File: src/rtl/pin_pkg.sv
// Shared PIN-entry definitions: blank slot code, default key codes, collector states
// and the digit classifier.
package pin_pkg;

  localparam logic [3:0] BLANK          = 4'hE;
  localparam logic [3:0] KEY_BACK_DEF   = 4'hA;
  localparam logic [3:0] KEY_CLEAR_DEF  = 4'hB;
  localparam logic [3:0] KEY_ENTER_DEF  = 4'hF;

  typedef enum logic [1:0] {EMPTY, ENTRY, PRESENT} pin_state_t;

  function automatic logic is_digit(input logic [3:0] code);
    return code <= 4'd9;
  endfunction

endpackage

File: src/rtl/key_edge.sv
// Turns a key-present level into a one-cycle pulse on its rising edge; a held key
// yields exactly one pulse.
module key_edge (
  input  logic clk,
  input  logic rst,
  input  logic level,
  output logic pulse
);

  logic level_prev;

  always_ff @(posedge clk or posedge rst) begin
    if (rst) level_prev <= 1'b0;
    else     level_prev <= level;
  end

  assign pulse = level & ~level_prev;

endmodule

File: src/rtl/pin_collector.sv
// Variable-length PIN assembler with backspace/clear/enter and a valid/ready output.
// Optional inactivity clear is built when PIN_TIMEOUT_EN is defined.
module pin_collector
  import pin_pkg::*;
#(
  parameter int         MAX_DIGITS  = 8,
  parameter int         MIN_DIGITS  = 4,
  parameter logic [3:0] KEY_BACK    = KEY_BACK_DEF,
  parameter logic [3:0] KEY_CLEAR   = KEY_CLEAR_DEF,
  parameter logic [3:0] KEY_ENTER   = KEY_ENTER_DEF,
  parameter int         TIMEOUT_CYC = 5000
) (
  input  logic                                clk,
  input  logic                                rst,
  input  logic                                key_valid,
  input  logic [3:0]                          key_code,
  input  logic                                pin_ready_i,
  output logic [4*MAX_DIGITS-1:0]             digits_o,
  output logic [$clog2(MAX_DIGITS+1)-1:0]     len_o,
  output logic                                pin_valid_o,
  output logic                                err_o,
  output logic                                timeout_o
);

  localparam int               LEN_W   = $clog2(MAX_DIGITS + 1);
  localparam logic [LEN_W-1:0] MAX_LEN = LEN_W'(MAX_DIGITS);
  localparam logic [LEN_W-1:0] MIN_LEN = LEN_W'(MIN_DIGITS);
  localparam logic [LEN_W-1:0] ONE     = LEN_W'(1);

  pin_state_t       state, nxt_state;
  logic [3:0]       dig_q   [MAX_DIGITS];
  logic [3:0]       nxt_dig [MAX_DIGITS];
  logic [LEN_W-1:0] len_q, nxt_len;
  logic             err_q, nxt_err;
  logic             ev, to_hit;

  key_edge u_key_edge (
    .clk   (clk),
    .rst   (rst),
    .level (key_valid),
    .pulse (ev)
  );

`ifdef PIN_TIMEOUT_EN
  localparam int               CNT_W    = (TIMEOUT_CYC > 1) ? $clog2(TIMEOUT_CYC) : 1;
  localparam logic [CNT_W-1:0] CNT_LAST = CNT_W'(TIMEOUT_CYC - 1);

  logic [CNT_W-1:0] idle_cnt;
  logic             to_q;

  // A key event in the expiry cycle takes priority over the timeout.
  assign to_hit = (state == ENTRY) && !ev && (idle_cnt == CNT_LAST);

  always_ff @(posedge clk or posedge rst) begin
    if (rst) begin
      idle_cnt <= '0;
      to_q     <= 1'b0;
    end else begin
      to_q <= to_hit;
      if (ev || (state != ENTRY) || (nxt_state != state)) idle_cnt <= '0;
      else                                                idle_cnt <= idle_cnt + CNT_W'(1);
    end
  end

  assign timeout_o = to_q;
`else
  assign to_hit    = 1'b0;
  assign timeout_o = 1'b0;
`endif

  always_comb begin
    nxt_dig   = dig_q;
    nxt_len   = len_q;
    nxt_state = state;
    nxt_err   = 1'b0;
    if (state == PRESENT) begin
      if (pin_ready_i) begin
        for (int i = 0; i < MAX_DIGITS; i++) nxt_dig[i] = BLANK;
        nxt_len   = '0;
        nxt_state = EMPTY;
      end
    end else if (ev) begin
      if (is_digit(key_code)) begin
        for (int i = MAX_DIGITS - 1; i > 0; i--) nxt_dig[i] = dig_q[i-1];
        nxt_dig[0] = key_code;
        if (len_q != MAX_LEN) nxt_len = len_q + ONE;
        nxt_state = ENTRY;
      end else if (key_code == KEY_BACK) begin
        if (state == ENTRY) begin
          for (int i = 0; i < MAX_DIGITS - 1; i++) nxt_dig[i] = dig_q[i+1];
          nxt_dig[MAX_DIGITS-1] = BLANK;
          nxt_len = len_q - ONE;
          if (len_q == ONE) nxt_state = EMPTY;
        end
      end else if (key_code == KEY_CLEAR) begin
        for (int i = 0; i < MAX_DIGITS; i++) nxt_dig[i] = BLANK;
        nxt_len   = '0;
        nxt_state = EMPTY;
      end else if (key_code == KEY_ENTER) begin
        if ((state == ENTRY) && (len_q >= MIN_LEN)) nxt_state = PRESENT;
        else                                        nxt_err   = 1'b1;
      end
    end else if (to_hit) begin
      for (int i = 0; i < MAX_DIGITS; i++) nxt_dig[i] = BLANK;
      nxt_len   = '0;
      nxt_state = EMPTY;
    end
  end

  always_ff @(posedge clk or posedge rst) begin
    if (rst) begin
      state <= EMPTY;
      len_q <= '0;
      err_q <= 1'b0;
      for (int i = 0; i < MAX_DIGITS; i++) dig_q[i] <= BLANK;
    end else begin
      state <= nxt_state;
      len_q <= nxt_len;
      err_q <= nxt_err;
      dig_q <= nxt_dig;
    end
  end

  for (genvar g = 0; g < MAX_DIGITS; g++) begin : g_digits
    assign digits_o[4*g +: 4] = dig_q[g];
  end

  assign len_o       = len_q;
  assign pin_valid_o = (state == PRESENT);
  assign err_o       = err_q;

endmodule

File: config.mk
export PLATFORM = asap7
export DESIGN_NAME = pin_collector
export DESIGN_NICKNAME = d
export VERILOG_FILES = /design/src/rtl/pin_pkg.sv /design/src/rtl/key_edge.sv /design/src/rtl/pin_collector.sv
export SDC_FILE = /design/constraint.sdc
export NUM_CORES = 1
export LEC_CHECK = 0
export BUFFER_PORTS_ARGS = -buffer_cell BUFx2_ASAP7_75t_R
export CAP_MARGIN = 20
export CORE_MARGIN = 2
export CORE_UTILIZATION = 40
export CORNER = BC
export CTS_CLUSTER_DIAMETER = 20
export CTS_CLUSTER_SIZE = 8
export DETAILED_ROUTE_END_ITERATION = 8
export PLACE_DENSITY = 0.72
export SETUP_SLACK_MARGIN = 20.0
export SLEW_MARGIN = 10
export SYNTH_ARGS = -nofsm -noshare
export SYNTH_HDL_FRONTEND = slang
export SYNTH_HIERARCHICAL = 1
export SYNTH_MINIMUM_KEEP_SIZE = 0
export SYNTH_SLANG_ARGS = --single-unit
export TNS_END_PERCENT = 10
File: constraint.sdc
# times in ps, capacitances in fF
create_clock -name clk -period 240 [get_ports clk]
set_clock_uncertainty 15 [all_clocks]
set_input_delay 48 -clock clk [delete_from_list [all_inputs] [get_ports clk]]
set_output_delay 48 -clock clk [all_outputs]
set_load 3 [all_outputs]
After elaboration in Yosys (flattened, before gate mapping)

Cells that the tools add are included.
W data, S select, Z words.

Input port bits: 8
Word-level logic and storage cells: 69
Register bits after elaboration: 40
Output and inout port bits: 39

Eq/ne operators: 11
Add/subtract/negate cells: 2
Multiplexer cells: 32
$lt $le $gt $ge: 2
Reduce and logical (&&, ||, !) cells: 8
Bitwise gates (word level): 2

Operators with widths:

| kind                  | number |
|---|---|
| $mux W32              | 7 |
| $mux W4               | 8 |
| $mux W2               | 10 |
| $eq A4 B4 Y1 const B  | 3 |
| $reduce_bool A5 Y1    | 2 |
| $ne A4 B3 Y1 const B  | 2 |
| $mux W1               | 7 |
| $reduce_and A6 Y1     | 1 |
| $reduce_and A5 Y1     | 1 |
| $add A4 B1 Y4 const B | 1 |
| $eq A4 B1 Y1 const B  | 1 |
| $ge A4 B3 Y1 const B  | 1 |
| $le A4 B4 Y1 const B  | 1 |
| $ne A4 B4 Y1 const B  | 1 |
| $reduce_and A4 Y1     | 1 |
| $reduce_bool A4 Y1    | 1 |
| $sub A4 B1 Y4 const B | 1 |
| $ne A3 B2 Y1 const B  | 1 |
| $eq A2 B1 Y1 const B  | 1 |
| $eq A2 B2 Y1 const B  | 1 |
| $ne A2 B2 Y1 const B  | 1 |
| $reduce_bool A2 Y1    | 1 |
| $and A1 B1 Y1         | 1 |
| $logic_and A1 B1 Y1   | 1 |
| $not A1 Y1            | 1 |

Longest topological paths before layout

Gate-level depths: netlist (run 1).

Word-level depth: 9
Depth in mapped cells: 8
Depth with buffers taken out: 5

Cells and area by module

The synthesis (run 1) kept the hierarchy.

Modules (own cells, without submodules):

| module        | sequential area each (µm²) | cells an instance | times used | area each (µm²) |
|---|---|---|---|---|
| pin_collector | 14.784                     | 234               | 1          | 33.753 |
| key_edge      | 0.379                      | 4                 | 1          | 0.612 |

Least setup slack after synthesis (run 1)

No wires, ideal clock.

Path type: in2reg
Start: in key_code[2]
End: reg len_q[1], in the netlist len_o[1]
Library setup time: 5.6 ps
Data required time: 219.4 ps
Arrival: 185.4 ps
Buffers on the path: 1
Setup slack: 33.9 ps
Stages: 6
Cells stage by stage: BUFx6f > OA21x2 > AO21x2 > OR4x2 > OA211x2 > OA222x2

Cells in the longest elaborated chain, start to end: 5
Elaborated cells on any way between the ends: 11
Classes of those cells: order compare (1); eq/ne (4); mux (4); reduce/logical (2)

Ends and longest elaborated chain:

| item                                                 | RTL line             | source |
|---|---|---|
| from (decl)                                          | pin_collector.sv:16  | `input logic [3:0] key_code,` |
| branches (longest 5 deep; another with $le A4 B4 Y1) | -                    |  |
| to (signal assigned)                                 | pin_collector.sv:118 | `len_q <= nxt_len;` |
| to (decl)                                            | pin_collector.sv:33  | `logic [LEN_W-1:0] len_q, nxt_len;` |

Several ways; the timed one is not identified. The select of a mux whose other input is x is not followed.
A chain may end at the register's enable or synchronous reset.

Worst setup path in the final report (run 1)

Start: reg state[0]
End: reg dig_q (netlist bit digits_o[28])

Cells in the longest elaborated chain, start to end: 3
Elaborated cells on any way between the ends: 8
Classes of those cells: eq/ne (4); mux (1); reduce/logical (3)

Ends and longest elaborated chain:

| item                                                  | RTL line                                 | source |
|---|---|---|
| from (decl)                                           | pin_collector.sv:30                      | `pin_state_t state, nxt_state;` |
| from (signal assigned)                                | pin_collector.sv:117                     | `state <= nxt_state;` |
| $eq A2 B2 Y1 / $eq A2 B1 Y1 (equally long branches)   | pin_collector.sv:76, pin_collector.sv:89 |  |
| $ne A4 B3 Y1 (no source line) (tied with other cells) | -                                        |  |
| $reduce_and A4 Y1 (no source line)                    | -                                        |  |
| to (signal assigned)                                  | pin_collector.sv:120                     | `dig_q <= nxt_dig;` |
| to (decl)                                             | pin_collector.sv:31                      | `logic [3:0] dig_q [MAX_DIGITS];` |

Several ways; a longest one is shown, not always the timed one.

==> flow_metrics.tcl, run 1 <==
set metrics [dict create \
    numPortBuffers 45 \
    power_density_mw_per_mm2 37600 \
    nets 334 \
    grt_pass1_vias 2267 \
    drive_gt1_share_pct 37.0 \
    grt_usage_pct 4.89 \
    dp_hpwl_um 547 \
    synth.distinct_cells 36 \
    p_leak_nw 18.8 \
    vias 2631 \
    worstPathRequired_ps 253 \
    synthCells 238 \
    fp.dieArea_um2 176 \
    grt_pass1_wl_um 1140 \
    final-instance-count-excl-fill 393 \
    final_util_pct 51.0 \
    wire_per_inst_um 1.85 \
    hp-class "primary input to asynchronous set/reset pin" \
    fmax_mhz 4620 \
    dp.cells 378 \
    area_growth_pct 21.4 \
    post-route-drc-count 0 \
    die_height_um 13.3 \
    setup_viol_count_final 0 \
    critPathKind "register to register" \
    seq_area_frac_synth_pct 44.1 \
    cts_tree "built" \
    grt_setup_unrepaired "yes" \
    root_buffer "BUFx2" \
    clock_latency_ps 41 \
    grt_max_degree 40 \
    via_per_inst 6.69 \
    h-tree-depth 2 \
    vdd_drop_max_mv 7.99 \
    ios 47 \
    slew_headroom_pct 61.2 \
    postSynth.asyncResetShare_pct 100 \
    syn_area_um2 34.4 \
    avgSynthCellArea_um2 0.144 \
    yosysWarningCount 33 \
    slew_viol_final 0 \
    ys_ff_latch 40 \
    diodes 0 \
    synth_ff_type "DFFASRHQNx1" \
    die_w_um 13.3 \
    core.rowCount 33 \
    place_area_um2 40.4 \
    period_share_pct 90.2 \
    start_util_pct 42.0 \
    postRouteAntennaNets 0 \
    core_um2 81.8 \
    worstPathArrival_ps 230 \
    setup_tns_ps 0 \
    drt_iter0_drc 102 \
    dr.pass1.iters 4 \
    wl_um 728 \
    maxCapViolCount 0 \
    place.gp.congestion 0.538 \
    min_period_ps 217 \
    cp-start-kind "register" \
    design_area_um2 41.7 \
    run_status "complete, no violations" \
    worst-path-max-fanout 11 \
    clockBufferDepth 2 \
    cts_sinks 40 \
    worstMarginPinSlew_ps 124 \
    grt-ovfl-total 0 \
    cts_made_buffers 5 \
    setup.worst_path.end_class "register" \
    r2r_cells 7 \
    path_clk_slew_ps 31 \
    hold_violations 0 \
    power_mw 1.57 \
]
[path summary, 6_finish.rpt]
kind	slack (ps)	to	from
max reg2reg	23	digits_o[28]$_DFFE_PP0P_	state[0]$_DFFE_PP0P_
max in group asynchronous	118	digits_o[5]$_DFFE_PP1P_	rst
min	10	u_key_edge/level_prev$_DFF_PP0_	rst
min reg2reg	26	digits_o[7]$_DFFE_PP1P_	digits_o[7]$_DFFE_PP1P_
min in group clk	14	u_key_edge/level_prev$_DFF_PP0_	key_valid
max	23	digits_o[28]$_DFFE_PP0P_	state[0]$_DFFE_PP0P_
[synthesized netlist by cell type, types with 3 or more instances]
| cell type | number | share of area, % |
|---|---|---|
| AND3x1 | 6 | 1.5 |
| NAND2x1 | 9 | 2.3 |
| AO21x1 | 10 | 2.5 |
| AND2x2 | 5 | 1.3 |
| BUFx6f | 5 | 2.1 |
| OR3x4 | 3 | 1.1 |
| OR3x1 | 4 | 1.0 |
| BUFx2 | 13 | 2.8 |
| OAI21x1 | 20 | 6.8 |
| OA211x2 | 7 | 2.4 |
| OA21x2 | 18 | 5.3 |
| INVx1 | 39 | 5.0 |
| AO221x1 | 27 | 11 |
| AND4x1 | 3 | 0.89 |
| DFFASRHQNx1 | 40 | 44 |
[kinds of logic after synthesis]
family	after synthesis	synth area share (%)
AND/OR/NAND/NOR	41	11.8
flip-flops	40	44.1
XOR/XNOR	1	0.467
other	3	0.382
AO/OA/AOI/OAI	90	31.9
buffers and inverters	63	11.3
[final cells by class]
| cell class | instances | area (µm²) |
|---|---|---|
| multi-input combinational | 132 | 15.3 |
| fill | 486 | 40.1 |
| inverter | 42 | 1.91 |
| clock buffer | 5 | 0.365 |
| timing repair buffer | 64 | 5.06 |
| tap | 66 | 1.92 |
| sequential | 40 | 15.2 |
| clock inverter | 3 | 0.262 |
| tie | 41 | 1.79 |
[metrics by stage]
stage,hold slack (ps),worst slack (ps)
6_report,9.94,23.4
5_1_grt,6.29,14.9
4_1_cts,7.39,16.5
3_5_place_dp,25.5,13.9
3_3_place_gp,25.0,17.3
2_1_floorplan,18.9,33.9
[cell usage in the layout (no fill, tap or decap)]
cell type	instances
OA21x2	18
INVx2	2
OA22x2	1
NOR2x1	2
AND4x1	3
OR4x1	1
AO21x1	10
AO32x1	1
AND5x1	1
INVx1	39
AO21x2	1
INVx5	1
TIELOx1	1
NAND3x1	1
TIEHIx1	40
BUFx3	12
INVx4	2
BUFx6f	3
AND3x1	6
AND2x4	1
AND4x2	2
XOR2x2	1
NAND2x2	1
AND2x2	5
OA211x2	7
OR3x1	4
OR2x2	1
OAI21x1	20
OR4x2	2
AO211x2	1
AOI21x1	2
INVx3	1
DFFASRHQNx1	40
BUFx2	54
NAND2x1	8
OA222x2	2
OR3x4	3
AO221x1	27
[worst max-delay path, stage by stage, from the launching register on]
cell,delay (ps)
DFFASRHQNx1,50
BUFx6f,18
XOR2x2,24
OR3x1,16
OA21x2,29
BUFx6f,20
AND3x1,18
AO21x1,12
[what timing repair did]
action / CTS / global route
hold endpoints to repair: 2 / 0
cloned: 0 / 0
setup buffers: 2 / 1
endpoints found under the setup margin: 7 / 14
gates resized for setup: 0 / 1
hold buffers: 4 / 0
pin swaps: 0 / 1
[sequential cells by signal, summed over array words and instances, names as in the netlist]
register and cells:
state 2, len_o 4, digits_o 32, err_o 1
u_key_edge/level_prev 1
[power by group]
group	internal [mW]	switching, mW
clock network	0.0374	0.0928
registers	0.428	0.127
logic	0.408	0.475
[layer usage]
layer	routed length, µm	share of wire [%]	up-vias	global-route usage (%)
M1	-	-	976	-
M2	287	39	1457	11.0
M3	353	48	170	9.64
M4	70	9.6	28	2.09
M5	16	2.2	0	1.05
M6	0	0	0	0
M7	0	0	-	0
No activity file was read; power rests on OpenSTA's default activity.
==> run 2, diff against run 1 <==
BUFFER_PORTS_ARGS = -buffer_cell BUFx3_ASAP7_75t_R   (was -buffer_cell BUFx2_ASAP7_75t_R)
CORE_UTILIZATION = 35   (was 40)
PLACE_DENSITY = 0.66   (was 0.72)
==> run 2 against run 1 <==
Compared with the run above:
- power up 6.0%
- largest power group unchanged
- first-iteration DRC count down 34%
- die area up 9.9%
- wire length up 4.1%
- critical endpoint is now len_o[1]$_DFFE_PP0P_
- worst setup slack worse by 3.6 ps
- non-clock buffer count up 6
- flip-flop and latch count unchanged
==> flow_metrics.tcl, run 2 (synthesis gave the netlist of run 1 again) <==
set metrics [dict create \
    setup_slack_ps 19.8 \
    drive_gt1_share_pct 38.1 \
    cts_tree "built" \
    hp-class "primary input to asynchronous set/reset pin" \
    critPathKind "register to register" \
    cts_made_buffers 5 \
    postRouteAntennaNets 0 \
    post-route-drc-count 0 \
    r2r_slack_ps 20 \
    h-tree-depth 2 \
    p_leak_nw 20.6 \
    worstPathArrival_ps 244 \
    wire_per_inst_um 1.87 \
    place.gp.congestion 0.531 \
    worst-path-max-fanout 5 \
    die_height_um 13.9 \
    power_density_mw_per_mm2 38400 \
    cts_sinks 40 \
    p_clk_share_pct 8.9 \
    slew_headroom_pct 80.3 \
    numPortBuffers 45 \
    vdd_drop_max_mv 9.00 \
    layout_common_cells "60 x BUFx3, 40 x DFFASRHQNx1, 40 x TIEHIx1, 39 x INVx1, 27 x AO221x1" \
    fp.dieArea_um2 193 \
    root_buffer "BUFx2" \
    ios 47 \
    grt_pass1_vias 2380 \
    setup_viol_count_final 0 \
    cp-start-kind "register" \
    largest_register_ff_count 32 \
    setup.worst_path.end_class "register" \
    combPwrFrac_pct 57.6 \
    via_per_inst 6.46 \
    grt_usage_pct 4.68 \
    final_common_cell "BUFx3" \
    grt_max_degree 24 \
    period_share_pct 91.8 \
    wl_um 758 \
    path_clk_slew_ps 28 \
    power_switching_mw 0.699 \
    pre_cts_ws_ps 19.7 \
    min_period_ps 220 \
    start_util_pct 36.0 \
    setup_tns_ps 0 \
    p_seq_share_pct 33.5 \
    switching_share_pct 42.1 \
    hold_slack_ps 5.04 \
    area_growth_pct 26.0 \
    core_um2 95.5 \
    worstPathRequired_ps 264 \
    clockBufferDepth 2 \
    grt_setup_unrepaired "yes" \
    drt_iter0_drc 67 \
    hold_violations 0 \
    core.rowCount 36 \
    grt_pass1_wl_um 1210 \
    clock_latency_ps 40 \
    dp_hpwl_um 562 \
    worstMarginPinSlew_ps 63.0 \
    maxCapViolCount 0 \
    slew_viol_final 0 \
    vias 2616 \
    fmax_mhz 4540 \
    nets 340 \
    run_status "complete, no violations" \
    intPower_mw 0.963 \
    dr.pass1.iters 4 \
    die_w_um 13.9 \
    grt-ovfl-total 0 \
    diodes 0 \
]
run 2: final timing paths:
check / startpoint / end / depth (start not counted)
setup / recovery: state[0]$_DFFE_PP0P_ / len_o[1]$_DFFE_PP0P_ / 6
hold / removal: rst / err_o$_DFF_PP0_ / 3
setup reg to reg: state[0]$_DFFE_PP0P_ / len_o[1]$_DFFE_PP0P_ / 6
hold reg to reg: digits_o[26]$_DFFE_PP1P_ / digits_o[26]$_DFFE_PP1P_ / 1
max in group asynchronous: rst / digits_o[18]$_DFFE_PP1P_ / 4
min in group clk: key_valid / u_key_edge/level_prev$_DFF_PP0_ / 3
run 2: power groups by stage:
| stage | clock network, mW | logic [mW] | registers, mW |
|---|---|---|---|
| 2_1_floorplan | 0 | 0.712 | 0.526 |
| 3_3_place_gp | 0 | 0.911 | 0.568 |
| 3_5_place_dp | 0 | 0.915 | 0.570 |
| 4_1_cts | 0.151 | 0.933 | 0.561 |
| 5_1_grt | 0.160 | 1.01 | 0.567 |
| 6_report | 0.148 | 0.957 | 0.557 |
run 2: cell type report:
type                            instances  area [µm²]
Clock inverter                          1      0.0729
Timing Repair Buffer                   70        6.34
Tie cell                               41        1.79
Inverter                               42        1.91
Sequential cell                        40        15.2
Tap cell                               72        2.10
Multi-Input combinational cell        132        15.3
Fill cell                             498        52.2
Clock buffer                            7       0.671
run 2: metrics by stage:
stage          area (µm²)  power [mW]  cells  util [%]
6_report             43.3        1.66    405      45.3
5_1_grt              43.3        1.73    405      45.3
4_1_cts              42.7        1.64    399      44.7
3_5_place_dp         41.3        1.49    384      43.3
3_3_place_gp         41.3        1.48    384      43.3
2_1_floorplan        36.0        1.24    276         -
run 2: metal layers:
layer  wire length, µm  vias to the layer above  part of all wire (%)  global-route usage, %
M1                   -                      988                     -                      -
M2                 292                     1444                    39                   10.4
M3                 366                      158                    48                   9.09
M4                  79                       26                    10                   2.27
M5                  19                        0                   2.5                   1.06
M6                   0                        0                     0                      0
M7                   0                        -                     0                      0
run 2: timing repair:
action / CTS / global route
hold buffers: 4 / 0
setup endpoints to repair: 5 / 24
endpoints found under the hold margin: 5 / 0
pin swaps: 1 / 1
setup buffers: 3 / 4
gates cloned: 0 / 2
gates resized for setup: 0 / 3
run 2: worst max-delay path, cell delays in order (launching register included):
cell	delay (ps)
DFFASRHQNx1	62
BUFx3	22
BUFx3	15
AO21x2	18
OR4x2	37
OA211x2	29
OA222x2	20
